The PDK used here is IHP SG13G2 with a modified .lib file: the timing, capacitance and power values were changed, while the .lef, .gds and wire RC files are unchanged. All results below are for the modified .lib, and differ from what the original PDK gives.

[config.mk]
export PLATFORM = ihp-sg13g2
export DESIGN_NAME = mem_bus_ctrl
export DESIGN_NICKNAME = d
export VERILOG_FILES = /design/src/rtl/mem_map_pkg.sv /design/src/rtl/mem_addr_decode.sv /design/src/rtl/mem_bus_ctrl.sv
export SDC_FILE = /design/constraint.sdc
export NUM_CORES = 1
export LEC_CHECK = 0
export BUFFER_PORTS_ARGS = -buffer_cell sg13g2_buf_2
export CORE_MARGIN = 17
export CORE_UTILIZATION = 40
export CTS_CLUSTER_DIAMETER = 100
export CTS_CLUSTER_SIZE = 4
export DETAILED_ROUTE_END_ITERATION = 12
export LIB_FILES = /design/modified/sg13g2_stdcell_typ_1p20V_25C.lib
export PLACE_DENSITY = 0.75
export REMOVE_ABC_BUFFERS = 1
export SLEW_MARGIN = 30
export SYNTH_ARGS = -nofsm -noshare
export SYNTH_HDL_FRONTEND = slang
export SYNTH_HIERARCHICAL = 1
export SYNTH_SLANG_ARGS = --single-unit
[constraint.sdc]
create_clock -name clk -period 1.9 [get_ports clk]
set_input_delay 0.38 -clock clk [delete_from_list [all_inputs] [get_ports clk]]
set_output_delay 0.38 -clock clk [all_outputs]
set_load 0.05 [all_outputs]
[src/rtl/mem_map_pkg.sv]
// Package: mem_map_pkg
// Memory map constants, region and FSM state types shared by the CPU-side
// memory bus controller and its address decoder.
//   ROM      : 0 .. RW_BASE-1
//   RW RAM   : RW_BASE .. RW_TOP
//   OUT port : OUT_PORT_ADR (write-only)
//   IN port  : IN_PORT_ADR  (read-only)
//   everything else from 224 up is unmapped I/O space.
// Optional feature macro used by users of this package: MEM_BUS_FAULT_EN.
package mem_map_pkg;

  localparam logic [7:0] RW_BASE      = 8'd128;
  localparam logic [7:0] RW_TOP       = 8'd223;
  localparam logic [7:0] OUT_PORT_ADR = 8'd224;
  localparam logic [7:0] IN_PORT_ADR  = 8'd240;

  typedef enum logic [2:0] {
    REG_ROM,
    REG_RW,
    REG_OUT,
    REG_IN,
    REG_NONE
  } region_t;

  typedef enum logic [1:0] {
    IDLE,
    ACCESS,
    READ,
    ACK
  } state_t;

  // An access faults when it targets something that cannot honour it:
  // stores to ROM or the input port, loads from the output port, and
  // anything at all in the unmapped I/O holes.
  function automatic logic access_faults(input region_t region, input logic we);
    logic f;
    case (region)
      REG_ROM: f = we;
      REG_RW:  f = 1'b0;
      REG_OUT: f = ~we;
      REG_IN:  f = we;
      default: f = 1'b1;
    endcase
    return f;
  endfunction

endpackage

[src/rtl/mem_addr_decode.sv]
// Module: mem_addr_decode
// Combinational byte-address to memory-region decoder.
// Ports:
//   addr   in  8  byte address
//   region out    region_t of that address
// Compares are unsigned 8-bit with no wrap-around, so 255 is unmapped I/O.
module mem_addr_decode
  import mem_map_pkg::*;
(
  input  logic [7:0] addr,
  output region_t    region
);

  always_comb begin
    region = REG_NONE;
    if (addr < RW_BASE) begin
      region = REG_ROM;
    end else if (addr <= RW_TOP) begin
      region = REG_RW;
    end else if (addr == OUT_PORT_ADR) begin
      region = REG_OUT;
    end else if (addr == IN_PORT_ADR) begin
      region = REG_IN;
    end
  end

endmodule

[src/rtl/mem_bus_ctrl.sv]
// Module: mem_bus_ctrl
// CPU-side memory bus controller in front of a 128x8 sync ROM, a 96x8 sync
// RW RAM and the I/O port registers. One load/store is handled at a time.
// Ports:
//   clk, reset (async, active-high)
//   cpu_req/cpu_we/cpu_addr/cpu_wdata  CPU request; cpu_ack/cpu_rdata response
//   mem_address/mem_we/mem_data_in     registered drive to ROM / RW RAM
//   rom_data_out/rw_data_out           sync read data from ROM / RW RAM
//   port_in/port_out                   external input port / output register
//   bus_fault                          present only with MEM_BUS_FAULT_EN
//   dbg_state                          current FSM state
// Handshake: the request is sampled only in IDLE; the CPU holds cpu_req and
// its request fields stable until cpu_ack. cpu_ack is a single-cycle pulse in
// ACK; cpu_req is ignored during ACK, and a request still high in the
// following IDLE cycle is accepted as a new transaction.
// Configuration macro: MEM_BUS_FAULT_EN adds the bus_fault output.
module mem_bus_ctrl
  import mem_map_pkg::*;
(
  input  logic       clk,
  input  logic       reset,
  input  logic       cpu_req,
  input  logic       cpu_we,
  input  logic [7:0] cpu_addr,
  input  logic [7:0] cpu_wdata,
  output logic       cpu_ack,
  output logic [7:0] cpu_rdata,
  output logic [7:0] mem_address,
  output logic       mem_we,
  output logic [7:0] mem_data_in,
  input  logic [7:0] rom_data_out,
  input  logic [7:0] rw_data_out,
  input  logic [7:0] port_in,
  output logic [7:0] port_out,
`ifdef MEM_BUS_FAULT_EN
  output logic       bus_fault,
`endif
  output state_t     dbg_state
);

  state_t     state_q, state_d;
  region_t    cpu_region;
  region_t    region_q;
  logic       we_q;
  logic [7:0] rd_sel;

  mem_addr_decode u_decode (
    .addr   (cpu_addr),
    .region (cpu_region)
  );

  always_ff @(posedge clk or posedge reset) begin
    if (reset) state_q <= IDLE;
    else       state_q <= state_d;
  end

  always_comb begin
    state_d = state_q;
    case (state_q)
      IDLE:    if (cpu_req) state_d = ACCESS;
      ACCESS:  state_d = we_q ? ACK : READ;
      READ:    state_d = ACK;
      ACK:     state_d = IDLE;
      default: state_d = IDLE;
    endcase
  end

  // Read data mux, selected by the region latched with the request.
  always_comb begin
    rd_sel = 8'h00;
    case (region_q)
      REG_ROM: rd_sel = rom_data_out;
      REG_RW:  rd_sel = rw_data_out;
      REG_IN:  rd_sel = port_in;
      default: rd_sel = 8'h00;
    endcase
  end

  always_ff @(posedge clk or posedge reset) begin
    if (reset) begin
      mem_address <= 8'h00;
      mem_we      <= 1'b0;
      mem_data_in <= 8'h00;
      cpu_rdata   <= 8'h00;
      port_out    <= 8'h00;
      region_q    <= REG_ROM;
      we_q        <= 1'b0;
    end else begin
      case (state_q)
        IDLE: begin
          if (cpu_req) begin
            mem_address <= cpu_addr;
            mem_data_in <= cpu_wdata;
            // Only the RW RAM ever sees a write strobe.
            mem_we      <= cpu_we && (cpu_region == REG_RW);
            region_q    <= cpu_region;
            we_q        <= cpu_we;
          end
        end
        ACCESS: begin
          // The memories sample on this edge; drop the strobe right after.
          mem_we <= 1'b0;
          if (we_q && (region_q == REG_OUT)) port_out <= mem_data_in;
        end
        READ: begin
          cpu_rdata <= rd_sel;
        end
        default: ;
      endcase
    end
  end

  assign cpu_ack   = (state_q == ACK);
  assign dbg_state = state_q;

`ifdef MEM_BUS_FAULT_EN
  logic fault_q;

  always_ff @(posedge clk or posedge reset) begin
    if (reset) begin
      fault_q <= 1'b0;
    end else if ((state_q == IDLE) && cpu_req) begin
      fault_q <= access_faults(cpu_region, cpu_we);
    end
  end

  assign bus_fault = fault_q && (state_q == ACK);
`endif

endmodule

[ihp-sg13g2_excerpts/config.mk]
# Some lines of ihp-sg13g2/config.mk
# A value set with ?= is a default, which the design's own settings replace.
export DONT_USE_CELLS += \
sg13g2_lgcp_1 \
sg13g2_sighold \
sg13g2_slgcp_1 \
sg13g2_dfrbp_2
export MIN_ROUTING_LAYER    ?= Metal2
export MAX_ROUTING_LAYER    ?= Metal5
[ihp-sg13g2_excerpts/tech.lef]
# Some lines of ihp-sg13g2/lef/sg13g2_tech.lef
LAYER Metal2
  TYPE ROUTING ;
  DIRECTION VERTICAL ;
  PITCH 0.48 ;
  WIDTH 0.20 ;
END Metal2
LAYER Metal3
  TYPE ROUTING ;
  DIRECTION HORIZONTAL ;
  PITCH 0.42 ;
  WIDTH 0.20 ;
END Metal3
LAYER Metal4
  TYPE ROUTING ;
  DIRECTION VERTICAL ;
  PITCH 0.48 ;
  WIDTH 0.20 ;
END Metal4
LAYER Metal5
  TYPE ROUTING ;
  DIRECTION HORIZONTAL ;
  PITCH 0.42 ;
  WIDTH 0.20 ;
END Metal5
# Some lines of ihp-sg13g2/lef/sg13g2_stdcell.lef
SITE CoreSite
  CLASS CORE ;
  SIZE 0.48 BY 3.78 ;
END CoreSite
[ihp-sg13g2_excerpts/setRC.tcl]
# Some lines of ihp-sg13g2/setRC.tcl
# kohm/um and pF/um, for estimates until the routed wires are extracted.
set_layer_rc -layer Metal2 -resistance 2.53519E-03 -capacitance 1.69121E-04
set_layer_rc -layer Metal3 -resistance 1.54329E-03 -capacitance 1.82832E-04
set_layer_rc -layer Metal4 -resistance 6.31424E-04 -capacitance 1.66454E-04
set_layer_rc -layer Metal5 -resistance 6.84051E-04 -capacitance 8.57431E-05
set_wire_rc -signal -resistance 2.07259E-03 -capacitance 1.73072E-04
set_wire_rc -clock -resistance 2.48603E-03 -capacitance 1.44812E-04
[ihp-sg13g2_excerpts/modified/cells.lib]
/* modified .lib: these are not the original PDK's values */
/* Excerpt of the modified library that the flow read. It holds, for a selection of cell families,
   the type with the most instances after synthesis of the first run. It also covers part of the
   worst setup path after synthesis of the first run. Some of that path's arcs have their delay
   table, with only the index points near the path's slews and loads. Of an arc's conditions, only
   those that set its delay on the path are kept. The other tables are samples, cut to their first
   index points. Other cells, attributes and tables are omitted. */
/* /design/modified/sg13g2_stdcell_typ_1p20V_25C.lib (modified) */
library (sg13g2_stdcell_typ_1p20V_25C) {
  delay_model : table_lookup;
  capacitive_load_unit (1,pf);
  leakage_power_unit : "1pW";
  time_unit : "1ns";
  voltage_unit : "1V";
  nom_voltage : 1.2;
  power_lut_template (POWER_7x7ds1) {
    variable_1 : input_transition_time;
    variable_2 : total_output_net_capacitance;
  }
  lu_table_template (TIMING_DELAY_7x7ds1) {
    variable_1 : input_net_transition;
    variable_2 : total_output_net_capacitance;
  }
  power_lut_template (passive_POWER_7x1ds1) {
    variable_1 : input_transition_time;
  }
  cell (sg13g2_a21oi_1) {
    area : 9.072;
    cell_leakage_power : 133.938;
    pin (Y) {
      direction : "output";
      function : "!((A1*A2)+B1)";
      timing () {
        related_pin : "A1";
        timing_sense : negative_unate;
        timing_type : combinational;
        cell_rise (TIMING_DELAY_7x7ds1) {
          index_1 ("0.0186, 0.0966, 0.174");
          index_2 ("0.001, 0.0234");
          values ( \
            "0.0581686, 0.221592", \
            "0.0900833, 0.261841", \
            "0.107553, 0.29568" \
          );
        }
      }
    }
    pin (A1) {
      direction : "input";
      capacitance : 0.00220016;
    }
    pin (A2) {
      direction : "input";
      capacitance : 0.00222613;
    }
    pin (B1) {
      direction : "input";
      capacitance : 0.00210115;
    }
  }
  cell (sg13g2_and4_1) {
    area : 14.5152;
    cell_leakage_power : 287.108;
    pin (X) {
      direction : "output";
      function : "(A*B*C*D)";
      timing () {
        related_pin : "A";
        timing_sense : positive_unate;
        timing_type : combinational;
        cell_rise (TIMING_DELAY_7x7ds1) {
          index_1 ("0.0186, 0.0966, 0.174");
          index_2 ("0.001, 0.0234");
          values ( \
            "0.147918, 0.255645", \
            "0.187018, 0.295637", \
            "0.218952, 0.328763" \
          );
        }
      }
    }
    pin (A) {
      direction : "input";
      capacitance : 0.00161144;
    }
    pin (B) {
      direction : "input";
      capacitance : 0.00169714;
    }
    pin (C) {
      direction : "input";
      capacitance : 0.00169401;
    }
    pin (D) {
      direction : "input";
      capacitance : 0.00169942;
    }
  }
  cell (sg13g2_buf_16) {
    area : 45.36;
    pin (X) {
      direction : "output";
      function : "A";
      timing () {
        related_pin : "A";
        timing_sense : positive_unate;
        timing_type : combinational;
        cell_rise (TIMING_DELAY_7x7ds1) {
          index_1 ("0.174, 0.3294, 0.6408");
          index_2 ("0.001, 0.3744");
          values ( \
            "0.109764, 0.181543", \
            "0.142785, 0.218523", \
            "0.188167, 0.273423" \
          );
        }
      }
    }
    pin (A) {
      direction : "input";
      capacitance : 0.0134694;
    }
  }
  cell (sg13g2_buf_2) {
    area : 9.072;
    cell_leakage_power : 355.828;
    pin (X) {
      direction : "output";
      function : "A";
    }
    pin (A) {
      direction : "input";
      capacitance : 0.00206922;
    }
  }
  cell (sg13g2_buf_8) {
    area : 23.5872;
    pin (X) {
      direction : "output";
      function : "A";
      timing () {
        related_pin : "A";
        timing_sense : positive_unate;
        timing_type : combinational;
        cell_rise (TIMING_DELAY_7x7ds1) {
          index_1 ("0.0966, 0.174, 0.3294");
          index_2 ("0.001, 0.1872, 0.312");
          values ( \
            "0.087121, 0.155956, 0.196614", \
            "0.109997, 0.180658, 0.221228", \
            "0.143075, 0.217887, 0.258129" \
          );
        }
      }
    }
    pin (A) {
      direction : "input";
      capacitance : 0.00676697;
    }
  }
  cell (sg13g2_dfrbpq_1) {
    area : 48.9888;
    cell_leakage_power : 520.726;
    pin (Q) {
      direction : "output";
      function : "IQ";
      timing () {
        related_pin : "CLK";
        timing_sense : non_unate;
        timing_type : rising_edge;
        cell_rise (TIMING_DELAY_7x7ds1) {
          index_1 ("0.0186, 0.0966");
          index_2 ("0.039, 0.0648");
          values ( \
            "0.296657, 0.377151", \
            "0.33951, 0.419604" \
          );
        }
      }
    }
    pin (CLK) {
      direction : "input";
      capacitance : 0.00207726;
      internal_power () {
        rise_power (passive_POWER_7x1ds1) {
          index_1 ("0.0186, 0.0966");
          values ( \
            "0.0102735, 0.00991427" \
          );
        }
      }
    }
    pin (D) {
      direction : "input";
      capacitance : 0.00106471;
    }
    pin (RESET_B) {
      direction : "input";
      capacitance : 0.00381499;
    }
    ff (IQ,IQN) {
      clear : "RESET_B'";
      clocked_on : "CLK";
      next_state : "D";
    }
  }
  cell (sg13g2_inv_1) {
    area : 5.4432;
    cell_leakage_power : 87.5744;
    pin (Y) {
      direction : "output";
      function : "!(A)";
      timing () {
        related_pin : "A";
        timing_sense : negative_unate;
        timing_type : combinational;
        cell_rise (TIMING_DELAY_7x7ds1) {
          index_1 ("0.0186, 0.0966");
          index_2 ("0.001, 0.0234, 0.039");
          values ( \
            "0.020976, 0.0865948, 0.1307", \
            "0.0406301, 0.129927, 0.175789" \
          );
        }
      }
    }
    pin (A) {
      direction : "input";
      capacitance : 0.0028101;
    }
  }
  cell (sg13g2_mux2_1) {
    area : 18.144;
    cell_leakage_power : 379.362;
    pin (X) {
      direction : "output";
      function : "(!S*A0)+(S*A1)";
      timing () {
        related_pin : "S";
        timing_sense : negative_unate;
        timing_type : combinational;
        when : "(A0 * !A1)";
        cell_fall (TIMING_DELAY_7x7ds1) {
          index_1 ("0.0186, 0.0966");
          index_2 ("0.001, 0.0234");
          values ( \
            "0.169101, 0.249714", \
            "0.20983, 0.290356" \
          );
        }
      }
      internal_power () {
        related_pin : "S";
        rise_power (POWER_7x7ds1) {
          index_1 ("0.0186, 0.0966");
          index_2 ("0.001, 0.0234, 0.039");
          values ( \
            "0.00835063, 0.00870078, 0.00872608", \
            "0.0082666, 0.00859899, 0.00865272" \
          );
        }
      }
    }
    pin (A0) {
      direction : "input";
      capacitance : 0.00222444;
    }
    pin (A1) {
      direction : "input";
      capacitance : 0.00230769;
    }
    pin (S) {
      direction : "input";
      capacitance : 0.00404025;
    }
  }
  cell (sg13g2_nand3_1) {
    area : 9.072;
    cell_leakage_power : 113.34;
    pin (Y) {
      direction : "output";
      function : "!(A*B*C)";
      internal_power () {
        related_pin : "C";
        rise_power (POWER_7x7ds1) {
          index_1 ("0.0186, 0.0966, 0.174");
          index_2 ("0.001, 0.0234");
          values ( \
            "0.00207225, 0.00208275", \
            "0.00188518, 0.00198874", \
            "0.00193795, 0.00193904" \
          );
        }
      }
    }
    pin (A) {
      direction : "input";
      capacitance : 0.00285097;
    }
    pin (B) {
      direction : "input";
      capacitance : 0.0029794;
    }
    pin (C) {
      direction : "input";
      capacitance : 0.00294938;
    }
  }
  cell (sg13g2_nand3b_1) {
    area : 12.7008;
    pin (Y) {
      direction : "output";
      function : "!(!A_N*B*C)";
      timing () {
        related_pin : "B";
        timing_sense : negative_unate;
        timing_type : combinational;
        cell_fall (TIMING_DELAY_7x7ds1) {
          index_1 ("0.0186, 0.0966");
          index_2 ("0.001, 0.0234");
          values ( \
            "0.082098, 0.280933", \
            "0.118301, 0.329871" \
          );
        }
      }
    }
    pin (A_N) {
      direction : "input";
      capacitance : 0.00220033;
    }
    pin (B) {
      direction : "input";
      capacitance : 0.00294336;
    }
    pin (C) {
      direction : "input";
      capacitance : 0.00295994;
    }
  }
  cell (sg13g2_nor2_1) {
    area : 7.2576;
    cell_leakage_power : 157.555;
    pin (Y) {
      direction : "output";
      function : "!(A+B)";
    }
    pin (A) {
      direction : "input";
      capacitance : 0.00231092;
    }
    pin (B) {
      direction : "input";
      capacitance : 0.00221849;
    }
  }
  cell (sg13g2_nor4_2) {
    area : 21.7728;
    pin (Y) {
      direction : "output";
      function : "!(A+B+C+D)";
      timing () {
        related_pin : "D";
        timing_sense : negative_unate;
        timing_type : combinational;
        cell_rise (TIMING_DELAY_7x7ds1) {
          index_1 ("0.0186, 0.0966, 0.174");
          index_2 ("0.001, 0.0468, 0.078");
          values ( \
            "0.0747191, 0.407897, 0.62955", \
            "0.103845, 0.438637, 0.661147", \
            "0.125292, 0.471403, 0.693697" \
          );
        }
      }
    }
    pin (A) {
      direction : "input";
      capacitance : 0.00437675;
    }
    pin (B) {
      direction : "input";
      capacitance : 0.00434504;
    }
    pin (C) {
      direction : "input";
      capacitance : 0.00431077;
    }
    pin (D) {
      direction : "input";
      capacitance : 0.00420582;
    }
  }
  cell (sg13g2_o21ai_1) {
    area : 9.072;
    cell_leakage_power : 134.238;
    pin (Y) {
      direction : "output";
      function : "!((A1+A2)*B1)";
      timing () {
        related_pin : "A1";
        timing_sense : negative_unate;
        timing_type : combinational;
        cell_rise (TIMING_DELAY_7x7ds1) {
          index_1 ("0.0186, 0.0966, 0.174");
          index_2 ("0.001, 0.0234");
          values ( \
            "0.0815466, 0.272825", \
            "0.116325, 0.312359", \
            "0.138938, 0.346193" \
          );
        }
      }
    }
    pin (A1) {
      direction : "input";
      capacitance : 0.00266352;
    }
    pin (A2) {
      direction : "input";
      capacitance : 0.00263907;
    }
    pin (B1) {
      direction : "input";
      capacitance : 0.00253561;
    }
  }
  cell (sg13g2_or3_1) {
    area : 12.7008;
    cell_leakage_power : 142.65;
    pin (X) {
      direction : "output";
      function : "(A+B+C)";
      timing () {
        related_pin : "A";
        timing_sense : positive_unate;
        timing_type : combinational;
        cell_rise (TIMING_DELAY_7x7ds1) {
          index_1 ("0.0186, 0.0966, 0.174");
          index_2 ("0.001, 0.0234, 0.039");
          values ( \
            "0.0664931, 0.136163, 0.181184", \
            "0.108605, 0.178681, 0.223661", \
            "0.137236, 0.208437, 0.253378" \
          );
        }
      }
    }
    pin (A) {
      direction : "input";
      capacitance : 0.00207538;
    }
    pin (B) {
      direction : "input";
      capacitance : 0.0020221;
    }
    pin (C) {
      direction : "input";
      capacitance : 0.00192246;
    }
  }
  cell (sg13g2_xor2_1) {
    area : 14.5152;
    cell_leakage_power : 306.796;
    pin (X) {
      direction : "output";
      function : "(A^B)";
      timing () {
        related_pin : "A";
        timing_sense : non_unate;
        timing_type : combinational;
        cell_rise (TIMING_DELAY_7x7ds1) {
          index_1 ("0.0186, 0.0966");
          index_2 ("0.001, 0.0234, 0.039");
          values ( \
            "0.0481555, 0.156347, 0.230447", \
            "0.0716185, 0.183489, 0.25783" \
          );
        }
      }
    }
    pin (A) {
      direction : "input";
      capacitance : 0.00390678;
    }
    pin (B) {
      direction : "input";
      capacitance : 0.00349221;
    }
  }
}
The following results are with the modified .lib, not the original.
Word-level counts from Yosys, hierarchy flattened
Index checks and enable logic that the tools add are counted.

Flip-flop bits (word level): 39. Input bits: 44. Output and inout bits: 36. Logic and storage cells: 38.

Order comparisons: 2. Eq/ne operators: 10. Multiplexer cells: 10. Reduce and logical (&&, ||, !) cells: 8.

Operator list (count): 8-bit one-hot mux with 3 select lines (1); 8-bit equality test (second input constant) (2); 3-bit 2-to-1 mux (4); 8-bit <= comparator (second input constant) (1); 8-bit less-than comparator (second input constant) (1); 2-bit one-hot mux with 4 select lines (1); 3-bit by 1-bit equality test with 1-bit output (second input constant) (2); 3-bit by 2-bit equality test with 1-bit output (second input constant) (2); 2-bit AND reduction (3); 2-bit equality test (second input constant) (2); 3-bit logical NOT (1); 2-bit by 1-bit equality test with 1-bit output (second input constant) (1); 1-bit logical AND (2); 2-bit logical NOT (1); 1-bit 2-to-1 mux (2); 2-bit 2-to-1 mux (1); 2-bit != test (second input constant) (1); 1-bit one-hot mux with 2 select lines (1); 2-bit nonzero test (1).

Logic depth before layout (Yosys ltp)
Gate-level depths: netlist of the first run.

Depth after elaboration: 9. Mapped depth: 5.

Modules after synthesis
Netlist of the first run, hierarchy kept.

Modules (own cells, without submodules): mem_bus_ctrl (times used 1, cells each 142, area an instance 3253.2 µm²); mem_addr_decode (times used 1, cells each 7, area an instance 74.4 µm²).

Worst setup path before layout of the first run
No wires, ideal clock.

Path kind: register to register. From: register state_q[0] (netlist: dbg_state[0]). To: register port_out[0]. Setup time: 0.142 ns. Data arrival time: 1.087 ns. Required time: 1.758 ns. Path slack: 0.671 ns. Cell stages (with the launch flop): 6. Path buffers: 2. Period minus slack after synthesis: 1.229 ns. Cells stage by stage: dfrbpq_1 -> buf_16 -> nand3b_1 -> nor4_2 -> buf_8 -> mux2_1.

Cells in the longest elaborated chain, start to end: 2.

Ends and longest elaborated chain: start: declaration (RTL line mem_bus_ctrl.sv:41) `state_t state_q, state_d;`; start signal: assignment (RTL line mem_bus_ctrl.sv:54) `else state_q <= state_d;`; 2-bit by 1-bit equality test with 1-bit output (RTL line mem_bus_ctrl.sv:89) `case (state_q)`; 2-bit AND reduction (no line); end signal: assignment (RTL line mem_bus_ctrl.sv:103) `if (we_q && (region_q == REG_OUT)) port_out <= mem_data_in;`; end: declaration (RTL line mem_bus_ctrl.sv:34) `output logic [7:0] port_out,`.

No other way between the ends. A chain may end at the register's enable or synchronous reset.

Final worst setup path of the first run
From: register region_q[0]. To: register cpu_rdata[1].

Cells in the longest elaborated chain, start to end: 2.

Ends and longest elaborated chain: start: declaration (RTL line mem_bus_ctrl.sv:43) `region_t region_q;`; start signal: assignment (RTL line mem_bus_ctrl.sv:96) `region_q <= cpu_region;`; 3-bit by 2-bit equality test with 1-bit output, or another cell as far along (RTL line mem_bus_ctrl.sv:71) `case (region_q)`; 8-bit one-hot mux with 3 select lines (*) (RTL line mem_bus_ctrl.sv:71); end signal: assignment (RTL line mem_bus_ctrl.sv:106) `cpu_rdata <= rd_sel;`; end: declaration (RTL line mem_bus_ctrl.sv:27) `output logic [7:0] cpu_rdata,`.

Mark *: on every way between the ends. The rest lies on a longest branch, timed or not.

Use of the excerpt's cells after synthesis of the first run
Cells by type: dfrbpq_1 (count 39, area of all instances 1910.6 µm²); mux2_1 (count 36, area of all instances 653.2 µm²); nand3_1 (count 17, area of all instances 154.2 µm²); inv_1 (count 11, area of all instances 59.9 µm²); or3_1 (count 8, area of all instances 101.6 µm²); nor2_1 (count 6, area of all instances 43.5 µm²); buf_2 (count 3, area of all instances 27.2 µm²); o21ai_1 (count 3, area of all instances 27.2 µm²); buf_16 (count 2, area of all instances 90.7 µm²); nor4_2 (count 2, area of all instances 43.5 µm²); nand3b_1 (count 2, area of all instances 25.4 µm²); buf_8 (count 1, area of all instances 23.6 µm²); and4_1 (count 1, area of all instances 14.5 µm²); xor2_1 (count 1, area of all instances 14.5 µm²); a21oi_1 (count 1, area of all instances 9.1 µm²); types not in the excerpt (6) (count 16, area of all instances 128.8 µm²); total (count 149, area of all instances 3327.6 µm²).

Slew, load and delay along the worst setup path after synthesis of the first run
No wires, ideal clock.

Path kind: register to register. Launch clock arrival: 0.0000 ns.

Arc by arc: dfrbpq_1 (arc CLK->Q, transitions rise->rise, slew at the input 0.0000 ns, fanout 2, load 0.0637 pF, cell delay 0.3636 ns); buf_16 (arc A->X, transitions rise->rise, slew at the input 0.2964 ns, fanout 8, load 0.0201 pF, cell delay 0.1396 ns); nand3b_1 (arc B->Y, transitions rise->fall, slew at the input 0.0302 ns, fanout 2, load 0.0065 pF, cell delay 0.1370 ns); nor4_2 (arc D->Y, transitions fall->rise, slew at the input 0.1192 ns, fanout 1, load 0.0069 pF, cell delay 0.1535 ns); buf_8 (arc A->X, transitions rise->rise, slew at the input 0.1555 ns, fanout 8, load 0.0326 pF, cell delay 0.1165 ns); mux2_1 (arc S->X, transitions rise->fall, slew at the input 0.0333 ns, fanout 1, load 0.0011 pF, cell delay 0.1770 ns).

Data arrival time: 1.0872 ns. Required time: 1.7584 ns. Path slack: 0.6712 ns.

The following results are with the modified .lib, not the original.
==> key figures, run 1 <==
Clocking
  – Postcts setup bufs: 0
  – Sink Count: 39
  – H-tree Lvls: 3
  – Clock tree buffer depth: 2
  – # hold bufs at CTS: 0
  – Worst-path clk slew: 0.03 ns
  – Root buffer cell: buf_4
  – TritonCTS clock tree: done
  – Clock buffer count from CTS: 9
  – CTS resizes: 0
  – Clock Latency Late Sink: 0.19 ns

Timing
  – Worst Skew: slightly below 0.005 ns
  – Min cycle time layout: 1.34 ns
  – Slew HR: 83.2%
  – Peak Freq: 0.746 GHz
  – Final hold vios: 0
  – Slew of the pin with the lowest slew margin: 0.422 ns
  – Pins over their slew limit: 0
  – RSZ-0062 raised after global routing: false
  – Final Setup Violations: 0
  – Final Cycle Share: 70.6%
  – Max-fanout violation count: 0
  – Post-route setup TNS: 0 ns

Final layout
  – Nets: 288
  – Layout area overhead: 23.9%
  – Fin cells: 243
  – Layout fillers: 450
  – Share of layout cells above drive strength 1: 37.9%
  – ANT cells: 0
  – Multi-input logic area: about 1200 µm²
  – Reg area: approximately 1900 µm²

Critical path
  – Worst Path Buf+Inv: 1
  – Crit Path Category: reg2reg
  – Worst setup EP type: flip-flop
  – Critical path origin: region_q[0]$_DFFE_PP0P_
  – Crit Path Max Fanout: 8
  – Top Family by Delay on Critical Path: simple AND/OR/NAND/NOR gates
  – Worst Setup Start Kind: flip-flop
  – Max incr delay on CP: between 0.4 and 0.5 ns
  – CP cell instances: buf_1, nand3b_1, or3_1, nand3_1
  – Crit path DAT: 1.38 ns
  – Worst reg2reg path startpoint: region_q[0]$_DFFE_PP0P_
  – Worst path required time: 1.94 ns
  – Critical-path top delay cell: nand3b_1

Placed design
  – DP Cell Count: 233
  – RD Place Congestion: 0.564
  – Port Buffers: roughly 80
  – DP HPWL: 5400 µm

Logic synthesis
  – Gate Count Post-Synth: around 150
  – Post-synth top area cell: dfrbpq_1
  – Post-synthesis simple-gate area fraction: 14.9%
  – Synthesized cell area: between 3000 and 4000 µm²
  – Distinct cell type count after synthesis: 21
  – Register bit total from synthesis: 39
  – Most common cell in the netlist: dfrbpq_1
  – Main combinational cell family by area after synthesis: multiplexers
  – Mux contribution to synthesized area: 19.6%
  – Largest cells by area after synthesis: dfrbpq_1, mux2_1, nand3_1
  – Syn avg cell area: 22.3 µm²
  – Post-synthesis xor/xnor area fraction: 0.436%
  – Compound-Gate Fraction of Synth Area: 1.09%
  – Sequential element share of the synthesized area: 57.4%
  – Synth warn: 4
  – Most frequent cells after synthesis: dfrbpq_1, mux2_1, nand3_1, inv_1, nand2_1
  – Yosys top cell area share: 57.4%
  – Most used DFF post-synth: dfrbpq_1

Die
  – Die Area: 15700 µm²
  – Die X: 125 µm
  – Starting density of the core: 42.2%
  – Std-Cell Rows: 23
  – Core box area: 7890 µm²
  – Die extent in y: around 130 µm
  – Num ports: 80
  – # Taps: 0

Routing
  – Number of iterations in the first detailed-routing pass: 3
  – DRT iter0 DRCs: 53
  – Post-DRT Antenna Nets: 0
  – WL final: between 6000 and 7000 µm
  – Drt via density: 5.36
  – Drc violations: 0
  – DR WL/cell: 27.3 µm
  – Routed vias: 1302

Power
  – Worst vdd ir: 3.92 mV
  – Total power: 0.00303 W
  – Pwr dens: 734 nW/µm²
  – Leakage: ~290 nW

Run
  – Max cap viols: 0

Global route
  – Largest net degree at the start of global routing: 9
  – First-pass GRT wire length: between 10000 and 15000 µm
  – Gr usage total: 6.10%
  – Initial antenna violation count: 0
  – Gr ovfl total: 0
  – Vias in the first global route: 1422

Worst hold path
  – Hold path start: mem_we$_DFFE_PP0P_
  – Hold WC Path Type: reg2reg

Status
  – Status: completed
[metal layers]
layer / vias to the layer above / routed length (µm) / part of all wire [%] / track usage (%)
Metal1: 734 / - / - / -
Metal2: 564 / 3740 / 56 / 15.8
Metal3: 4 / 2870 / 43 / 9.38
Metal4: 0 / 25 / 0.38 / 0
Metal5: - / 0 / 0 / 0
[worst register-to-register path: stages (launching register included)]
cell	delay (ns)
dfrbpq_1	0.24
buf_1	0.20
nand3b_1	0.45
or3_1	0.24
nand3_1	0.07
[metrics by stage]
| stage | hold slack, ns | utilization [%] | setup WS, ns | area, µm² |
|---|---|---|---|---|
| floorplan | 0.345 | - | 0.394 | 3170 |
| global placement | 0.335 | 50.5 | 0.564 | 3980 |
| detailed placement | 0.335 | 50.5 | 0.538 | 3980 |
| CTS | 0.347 | 52.3 | 0.518 | 4120 |
| global route | 0.378 | 52.3 | 0.379 | 4120 |
| finish | 0.343 | 52.3 | 0.559 | 4120 |
[layout by cell type (no fill, tap or decap), types with 2 or more instances in the layout]
cell type	n
buf_1	13
buf_2	80
buf_4	9
dfrbpq_1	39
inv_1	11
mux2_1	36
nand2_1	10
nand3_1	17
nand3b_1	2
nor2_1	6
nor4_2	2
o21ai_1	3
or3_1	8
[where the power goes]
part / total (W) / internal [W] / switching (W)
combinational: 0.00117 / 0.000400 / 0.000772
sequential: 0.00155 / 0.00145 / 0.000106
clock: 0.000302 / 0.000154 / 0.000148
total: 0.00303 / 0.00200 / 0.00103
[path summary, 6_finish.rpt]
check | end | slack, ns | cells after the start
min reg2reg | mem_we$_DFFE_PP0P_ | 0.34 | 2
max reg2reg | cpu_rdata[1]$_DFFE_PP0P_ | 0.56 | 4
min in group asynchronous | mem_address[5]$_DFFE_PP0P_ | 0.50 | 2
max | cpu_rdata[1]$_DFFE_PP0P_ | 0.56 | 4
max in group asynchronous | cpu_rdata[1]$_DFFE_PP0P_ | 1.16 | 3
min | mem_we$_DFFE_PP0P_ | 0.34 | 2
[state kept, by name (all words and copies together), names as in the netlist]
| name | flops |
|---|---|
| mem_we | 1 |
| dbg_state | 2 |
| cpu_rdata | 8 |
| mem_data_in | 8 |
| we_q | 1 |
| port_out | 8 |
| region_q | 3 |
| mem_address | 8 |
[cell type report]
type / count / share of cell area, %
timing repair buffer: 92 / 19.7
clock buffer: 10 / 3.39
multi-input combinational: 91 / 29.1
sequential: 39 / 46.3
inverter: 11 / 1.45
[kinds of logic (layout without fill, tap and decap cells)]
kind of cell / Yosys count / after routing
xor+xnor: 1 / 1
buf+inv: 19 / 113
mux: 36 / 36
flops: 39 / 39
compound gates: 4 / 4
simple gates: 50 / 50
Power figures use the tool's default switching activity.
==> run 2, diff against run 1 <==
==> constraint.sdc (replaced) <==
create_clock -name clk -period 1.3 [get_ports clk]
set_input_delay 0.26 -clock clk [delete_from_list [all_inputs] [get_ports clk]]
set_output_delay 0.26 -clock clk [all_outputs]
set_load 0.05 [all_outputs]
The following results are with the modified .lib, not the original.
==> run 2 against run 1 <==
Against the previous run:
- non-clock buffer count rose by 7
- highest routed layer is now Metal5
- worst setup slack got worse by 0.42 ns
- register-to-register slack got worse by 0.42 ns
- global-route usage rose by 0.10 points
- sequential share of layout area fell by 0.60 points
- first-iteration DRC count rose by 1.9%
- largest cell class unchanged
==> key figures, run 2 (synthesis gave the netlist of run 1 again) <==
Status
  – Status: completed (unchanged)

Die
  – Std-Cell Rows: 23 (unchanged)
  – Starting density of the core: 42.2% (unchanged)
  – Die X: 125 µm (unchanged)
  – Die extent in y: 125 µm (unchanged)
  – Num ports: 80 (unchanged)
  – Die Area: 15700 µm² (unchanged)
  – Core box area: 7890 µm² (unchanged)
  – # Taps: 0 (unchanged)

Power
  – Psw: 0.00153 W (was 0.00103 W)
  – Pwr dens: 1070 nW/µm² (was 734 nW/µm²)
  – Switch share: 34.2% (was 33.9%)
  – Reg power frac: 51.3% (about the same)
  – Clk network pwr share: 10.1% (was 10.0%)
  – Worst vdd ir: 8.69 mV (was 3.92 mV)
  – Leakage: 286 nW (was 288 nW)
  – Pint: 0.00294 W (was 0.00200 W)
  – Combinational share of power: 38.7% (about the same)

Critical path
  – Worst setup EP type: flip-flop (unchanged)
  – Critical-path top delay cell: mux2_1 (was nand3b_1)
  – CP cell instances: nand3b_1, nor4_2, buf_1, mux2_1 (was buf_1, nand3b_1, or3_1, nand3_1)
  – Worst path required time: 1.36 ns (was 1.94 ns)
  – Flop2flop setup slack: 0.14 ns (was 0.56 ns)
  – Worst reg2reg path startpoint: dbg_state[0]$_DFFE_PP0P_ (was region_q[0]$_DFFE_PP0P_)
  – Worst Setup Start Kind: flip-flop (unchanged)
  – Crit Path Category: reg2reg (unchanged)
  – FF-to-FF End: port_out[0]$_DFFE_PP0P_ (was cpu_rdata[1]$_DFFE_PP0P_)
  – Crit Path Max Fanout: 8 (unchanged)
  – R2R depth: 4 (unchanged)
  – Crit path DAT: 1.21 ns (was 1.38 ns)
  – Critical path origin: dbg_state[0]$_DFFE_PP0P_ (was region_q[0]$_DFFE_PP0P_)
  – Max incr delay on CP: 0.25 ns (was 0.44 ns)

Timing
  – Min cycle time layout: 1.16 ns (was 1.34 ns)
  – RSZ-0062 raised after global routing: false (unchanged)
  – Max-fanout violation count: 0 (unchanged)
  – Post-route worst setup slack: 0.141 ns (was 0.559 ns)
  – Peak Freq: 0.863 GHz (was 0.746 GHz)
  – Slew of the pin with the lowest slew margin: 0.221 ns (was 0.422 ns)
  – Pins over their slew limit: 0 (unchanged)
  – Final Cycle Share: 89.1% (was 70.6%)
  – Final hold vios: 0 (unchanged)
  – Slew HR: 91.2% (was 83.2%)
  – Worst Skew: 0.00562 ns (was 0.00486 ns)
  – Final Setup Violations: 0 (unchanged)

Placed design
  – Pre-CTS setup slack: 0.142 ns (was 0.538 ns)
  – DP HPWL: 5470 µm (was 5400 µm)
  – Port Buffers: 79 (unchanged)
  – RD Place Congestion: 0.556 (was 0.564)

Routing
  – DR WL/cell: 27.1 µm (was 27.3 µm)
  – WL final: 6780 µm (was 6630 µm)
  – Routed vias: 1342 (was 1302)
  – Drt via density: 5.37 (was 5.36)
  – Post-DRT Antenna Nets: 0 (unchanged)
  – Drc violations: 0 (unchanged)
  – DRT iter0 DRCs: 54 (was 53)
  – Number of iterations in the first detailed-routing pass: 4 (was 3)

Clocking
  – H-tree Lvls: 3 (unchanged)
  – Worst-path clk slew: 0.04 ns (was 0.03 ns)
  – # hold bufs at CTS: 0 (unchanged)
  – Root buffer cell: buf_4 (unchanged)
  – Clock tree buffer depth: 2 (unchanged)
  – Clock buffer count from CTS: 9 (unchanged)
  – Postcts setup bufs: 0 (unchanged)
  – CTS resizes: 0 (unchanged)
  – Sink Count: 39 (unchanged)
  – Clock Latency Late Sink: 0.19 ns (about the same)
  – TritonCTS clock tree: done (unchanged)

Global route
  – Largest net degree at the start of global routing: 9 (unchanged)
  – Gr ovfl total: 0 (unchanged)
  – Initial antenna violation count: 0 (unchanged)
  – Gr usage total: 6.20% (was 6.10%)
  – First-pass GRT wire length: 10200 µm (was 10100 µm)
  – Vias in the first global route: 1468 (was 1422)

Final layout
  – Share of layout cells above drive strength 1: 37.6% (was 37.9%)
  – Reg area: 1910 µm² (unchanged)
  – Commonest non-fill, non-tap cell in the layout: buf_2 (unchanged)
  – Final Util: 53.0% (was 52.3%)
  – ANT cells: 0 (unchanged)
  – Nets: 295 (was 288)
  – Layout area overhead: 25.5% (was 23.9%)
  – Most frequent cells in the layout: buf_2, dfrbpq_1, mux2_1 (unchanged)
  – Multi-input logic area: 1200 µm² (unchanged)
  – Layout fillers: 445 (was 450)

Worst hold path
  – Hold WC Path Type: in2reg (was reg2reg)
  – Hold Path End: mem_data_in[4]$_DFFE_PP0P_ (was mem_we$_DFFE_PP0P_)
  – Hold path start: cpu_wdata[4] (was mem_we$_DFFE_PP0P_)
  – Hold-critical path depth: 2 (unchanged)

Run
  – Max cap viols: 0 (unchanged)
-- run 2: cell types whose count changed in the layout (fill, tap and decap cells not counted), sizes merged --
cell / change
buf: +7
-- run 2: per-layer routing --
metal,GRT usage [%],routed length [µm],vias up
Metal1,-,-,748
Metal2,16.4,3790,583
Metal3,9.31,2920,9
Metal4,0,61,2
Metal5,0,3,-
-- run 2: worst max-delay path by stage --
stage,end
floorplan,mem_address[0]$_DFFE_PP0P_
global placement,mem_we$_DFFE_PP0P_
detailed placement,mem_we$_DFFE_PP0P_
CTS,port_out[0]$_DFFE_PP0P_
global route,port_out[0]$_DFFE_PP0P_
finish,port_out[0]$_DFFE_PP0P_
-- run 2: layout make-up --
type	count	area share, %
timing repair buffer	99	20.7
sequential	39	45.7
multi-input combinational	91	28.8
clock buffer	10	3.34
inverter	11	1.43
-- run 2: worst max-delay path, delay by kind of cell, from the launching register on --
kind                   cells  cell delay [ns]
flip-flops                 1             0.24
multiplexers               1             0.25
AND/OR/NAND/NOR            2             0.32
buffers and inverters      1             0.21
-- run 2: stage by stage --
stage               TNS, ns  cell area [µm²]  total power (W)  hold WS, ns  instances
detailed placement        0             4040          0.00405        0.340        240
finish                    0             4180          0.00446        0.277        250
CTS                       0             4180          0.00451        0.271        250
floorplan             -5.22             3170          0.00350        0.345        141
global route              0             4180          0.00470        0.263        250
global placement          0             4040          0.00402        0.339        240
-- run 2: power by group through the flow --
stage / Clock, W / Sequential (W) / Combinational [W]
after floorplan: 0 / 0.00298 / 0.000527
after global placement: 0 / 0.00230 / 0.00171
final: 0.000449 / 0.00229 / 0.00173
after CTS: 0.000466 / 0.00230 / 0.00174
after detailed placement: 0 / 0.00231 / 0.00175
after global routing: 0.000516 / 0.00234 / 0.00185
==> run 3, diff against run 2 <==
--- a/config.mk
+++ b/config.mk
@@ -12,10 +12,9 @@
 export CTS_CLUSTER_SIZE = 4
 export DETAILED_ROUTE_END_ITERATION = 12
 export LIB_FILES = /design/modified/sg13g2_stdcell_typ_1p20V_25C.lib
-export PLACE_DENSITY = 0.75
+export PLACE_DENSITY = 0.76
 export REMOVE_ABC_BUFFERS = 1
 export SLEW_MARGIN = 30
 export SYNTH_ARGS = -nofsm -noshare
 export SYNTH_HDL_FRONTEND = slang
-export SYNTH_HIERARCHICAL = 1
 export SYNTH_SLANG_ARGS = --single-unit
The following results are with the modified .lib, not the original.
==> run 3 against run 2 <==
Against the previous run:
- design area decreased by 4.1%
- routed wire length decreased by 4.9%
- via count fell by 3.9%
- utilization rose by 2.5 points
- flip-flop and latch count is the same
- synthesized cell count is 8.1% lower
- clock power down 5.6%
- hold slack lost 0.020 ns
- critical path depth unchanged
- non-clock buffer count decreased by 3
- first-iteration DRC count up 20%
- worst setup slack worse by 0.040 ns
==> key figures, run 3 <==
Status
  – Status: completed (unchanged)

Clocking
  – # hold bufs at CTS: 0 (unchanged)
  – Worst-path clk slew: 0.03 ns (was 0.04 ns)
  – H-tree Lvls: 3 (unchanged)
  – Clock tree buffer depth: 2 (unchanged)
  – Clock Latency Late Sink: 0.19 ns (about the same)
  – Sink Count: 39 (unchanged)
  – Root buffer cell: buf_4 (unchanged)
  – Clock buffer count from CTS: 9 (unchanged)
  – TritonCTS clock tree: done (unchanged)

Final layout
  – Fin area: 4010 µm² (was 4180 µm²)
  – Share of layout cells above drive strength 1: 40.5% (was 37.6%)
  – Layout area overhead: 31.0% (was 25.5%)
  – ANT cells: 0 (unchanged)
  – Multi-input logic area: 1070 µm² (was 1200 µm²)
  – Layout fillers: 408 (was 445)
  – Commonest non-fill, non-tap cell in the layout: buf_2 (unchanged)
  – Reg area: 1910 µm² (unchanged)
  – Nets: 282 (was 295)
  – Most frequent cells in the layout: buf_2, dfrbpq_1, mux2_1 (unchanged)

Logic synthesis
  – Compound-Gate Fraction of Synth Area: 7.70% (was 1.09%)
  – Post-synth top area cell: dfrbpq_1 (unchanged)
  – Synthesized cell area: 3060 µm² (was 3330 µm²)
  – Most common cell in the netlist: dfrbpq_1 (unchanged)
  – Most used DFF post-synth: dfrbpq_1 (unchanged)
  – Largest cells by area after synthesis: dfrbpq_1, mux2_1, a22oi_1 (was dfrbpq_1, mux2_1, nand3_1)
  – Yosys top cell area share: 62.5% (was 57.4%)
  – Distinct cell type count after synthesis: 21 (unchanged)
  – Gate Count Post-Synth: 137 (was 149)
  – Mux contribution to synthesized area: 17.2% (was 19.6%)
  – Synth warn: 1 (was 4)
  – Syn avg cell area: 22.3 µm² (about the same)
  – Sequential element share of the synthesized area: 62.5% (was 57.4%)
  – Register bit total from synthesis: 39 (unchanged)
  – Most frequent cells after synthesis: dfrbpq_1, mux2_1, a22oi_1, nand2_1, o21ai_1 (was dfrbpq_1, mux2_1, nand3_1, inv_1, nand2_1)
  – Post-synthesis simple-gate area fraction: 9.08% (was 14.9%)
  – Main combinational cell family by area after synthesis: multiplexers (unchanged)
  – Post-synthesis xor/xnor area fraction: 0.475% (was 0.436%)

Timing
  – Peak Freq: 0.834 GHz (was 0.863 GHz)
  – Final Cycle Share: 92.2% (was 89.1%)
  – Post-route worst setup slack: 0.101 ns (was 0.141 ns)
  – Max-fanout violation count: 0 (unchanged)
  – Final hold vios: 0 (unchanged)
  – Final Setup Violations: 0 (unchanged)
  – Slew of the pin with the lowest slew margin: 0.324 ns (was 0.221 ns)
  – Pins over their slew limit: 0 (unchanged)
  – Slew HR: 87.1% (was 91.2%)
  – Worst Skew: 0.00341 ns (was 0.00562 ns)
  – Min cycle time layout: 1.20 ns (was 1.16 ns)

Routing
  – Post-DRT Antenna Nets: 0 (unchanged)
  – WL final: 6440 µm (was 6780 µm)
  – Metal4 wire len: 61 µm (unchanged)
  – Routed vias: 1290 (was 1342)
  – DRT iter0 DRCs: 65 (was 54)
  – DR WL Metal3: 2360 µm (was 2920 µm)
  – Drt via density: 5.44 (was 5.37)
  – Drc violations: 0 (unchanged)
  – Number of iterations in the first detailed-routing pass: 4 (unchanged)
  – Wire length on Metal2: 4030 µm (was 3790 µm)
  – DR WL/cell: 27.2 µm (was 27.1 µm)

Placed design
  – DP HPWL: 5400 µm (was 5470 µm)
  – Dpl cell area: 3840 µm² (was 4040 µm²)
  – Port Buffers: 79 (unchanged)
  – Pre-CTS setup slack: 0.0222 ns (was 0.142 ns)
  – RD Place Congestion: 0.505 (was 0.556)

Critical path
  – Worst Setup Start Kind: flip-flop (unchanged)
  – FF-to-FF End: cpu_rdata[3]$_DFFE_PP0P_ (was port_out[0]$_DFFE_PP0P_)
  – Crit path DAT: 1.24 ns (was 1.21 ns)
  – Worst path required time: 1.34 ns (was 1.36 ns)
  – Worst reg2reg path startpoint: dbg_state[0]$_DFFE_PP0P_ (unchanged)
  – R2R depth: 4 (unchanged)
  – Crit Path Max Fanout: 8 (unchanged)
  – Crit Path Category: reg2reg (unchanged)
  – Flop2flop setup slack: 0.10 ns (was 0.14 ns)
  – Worst setup EP type: flip-flop (unchanged)

Die
  – Starting density of the core: 42.3% (was 42.2%)
  – Die X: 121 µm (was 125 µm)
  – Num ports: 80 (unchanged)
  – Std-Cell Rows: 22 (was 23)
  – Die extent in y: 121 µm (was 125 µm)
  – Die Area: 14800 µm² (was 15700 µm²)
  – # Taps: 0 (unchanged)
  – Core box area: 7220 µm² (was 7890 µm²)

Global route
  – Initial antenna violation count: 0 (unchanged)
  – Vias in the first global route: 1430 (was 1468)
  – Gr ovfl total: 0 (unchanged)
  – First-pass GRT wire length: 9760 µm (was 10200 µm)
  – Gr usage total: 6.22% (was 6.20%)
  – Largest net degree at the start of global routing: 9 (unchanged)

Power
  – Leakage: 252 nW (was 286 nW)
  – Total power: 0.00439 W (was 0.00446 W)
  – Worst vdd ir: 14.1 mV (was 8.69 mV)
  – Pwr dens: 1100 nW/µm² (was 1070 nW/µm²)

Worst hold path
  – Hold path start: port_in[7] (was cpu_wdata[4])
  – Hold Path End: cpu_rdata[7]$_DFFE_PP0P_ (was mem_data_in[4]$_DFFE_PP0P_)
  – Hold WC Path Type: in2reg (unchanged)
  – Hold-critical path depth: 3 (was 2)

Run
  – Max cap viols: 0 (unchanged)
## run 3: changes by cell type after synthesis, sizes merged, moves of 3 or more
cell,change
a22oi,+11
nand2b,+3
inv,-4
mux2,-7
nand3,-12
o21ai,+6
or3,-8
## run 3: logic make-up after synthesis
kind of cell,Yosys count
xor gates and xnor gates,1
AOI/OAI and AO/OA,23
DFF,39
muxes,29
buffers and inverters,13
and+or+nand+nor,32
## run 3: power breakdown
part | switching, W | total, W | internal [W]
Combinational | 0.00109 | 0.00167 | 0.000579
Clock | 0.000200 | 0.000424 | 0.000224
Sequential | 0.000180 | 0.00230 | 0.00212
Total | 0.00147 | 0.00439 | 0.00292
## run 3: metrics by stage
stage	TNS, ns	cells	util [%]	hold WS [ns]
floorplan	-9.05	131	-	0.340
finish	0	237	55.4	0.257
CTS	0	236	55.1	0.247
global route	-0.0709	237	55.4	0.239
global placement	0	226	53.1	0.326
detailed placement	0	226	53.1	0.333
## run 3: worst max-delay path by stage
| stage | start | to | slack, ns | cells past startpoint |
|---|---|---|---|---|
| CTS | dbg_state[0]$_DFFE_PP0P_ | cpu_rdata[3]$_DFFE_PP0P_ | 0.0004 | 4 |
| global route | dbg_state[0]$_DFFE_PP0P_ | cpu_rdata[3]$_DFFE_PP0P_ | -0.02 | 4 |
| detailed placement | dbg_state[0]$_DFFE_PP0P_ | cpu_rdata[3]$_DFFE_PP0P_ | 0.02 | 4 |
| floorplan | dbg_state[0]$_DFFE_PP0P_ | port_out[0]$_DFFE_PP0P_ | -0.36 | 3 |
| finish | dbg_state[0]$_DFFE_PP0P_ | cpu_rdata[3]$_DFFE_PP0P_ | 0.10 | 4 |
| global placement | dbg_state[0]$_DFFE_PP0P_ | cpu_rdata[6]$_DFFE_PP0P_ | 0.12 | 4 |
## run 3: layout make-up
| class | count | share of cell area, % |
|---|---|---|
| Clock buffer | 10 | 3.49 |
| Inverter | 7 | 0.951 |
| Multi-Input combinational cell | 85 | 26.7 |
| Sequential cell | 39 | 47.7 |
| Timing Repair Buffer | 96 | 21.2 |
## run 3: repair_timing
action | 4_1_cts | 5_1_grt
endpoints found under the setup margin | 0 | 16
resized for setup | 0 | 3
setup buffers | 0 | 1
## run 3: worst max-delay path, cell delays in order (launching register included)
cell      delay (ns)
dfrbpq_1        0.26
nand2b_2        0.29
nor3_1          0.29
a22oi_1         0.14
o21ai_1         0.07
## run 3: layer usage
metal / GRT usage, % / vias to the layer above / part of all wire, %
Metal5: 0 / - / 0
Metal4: 0 / 0 / 0.95
Metal3: 8.71 / 11 / 37
Metal2: 17.2 / 559 / 62
Metal1: - / 720 / -
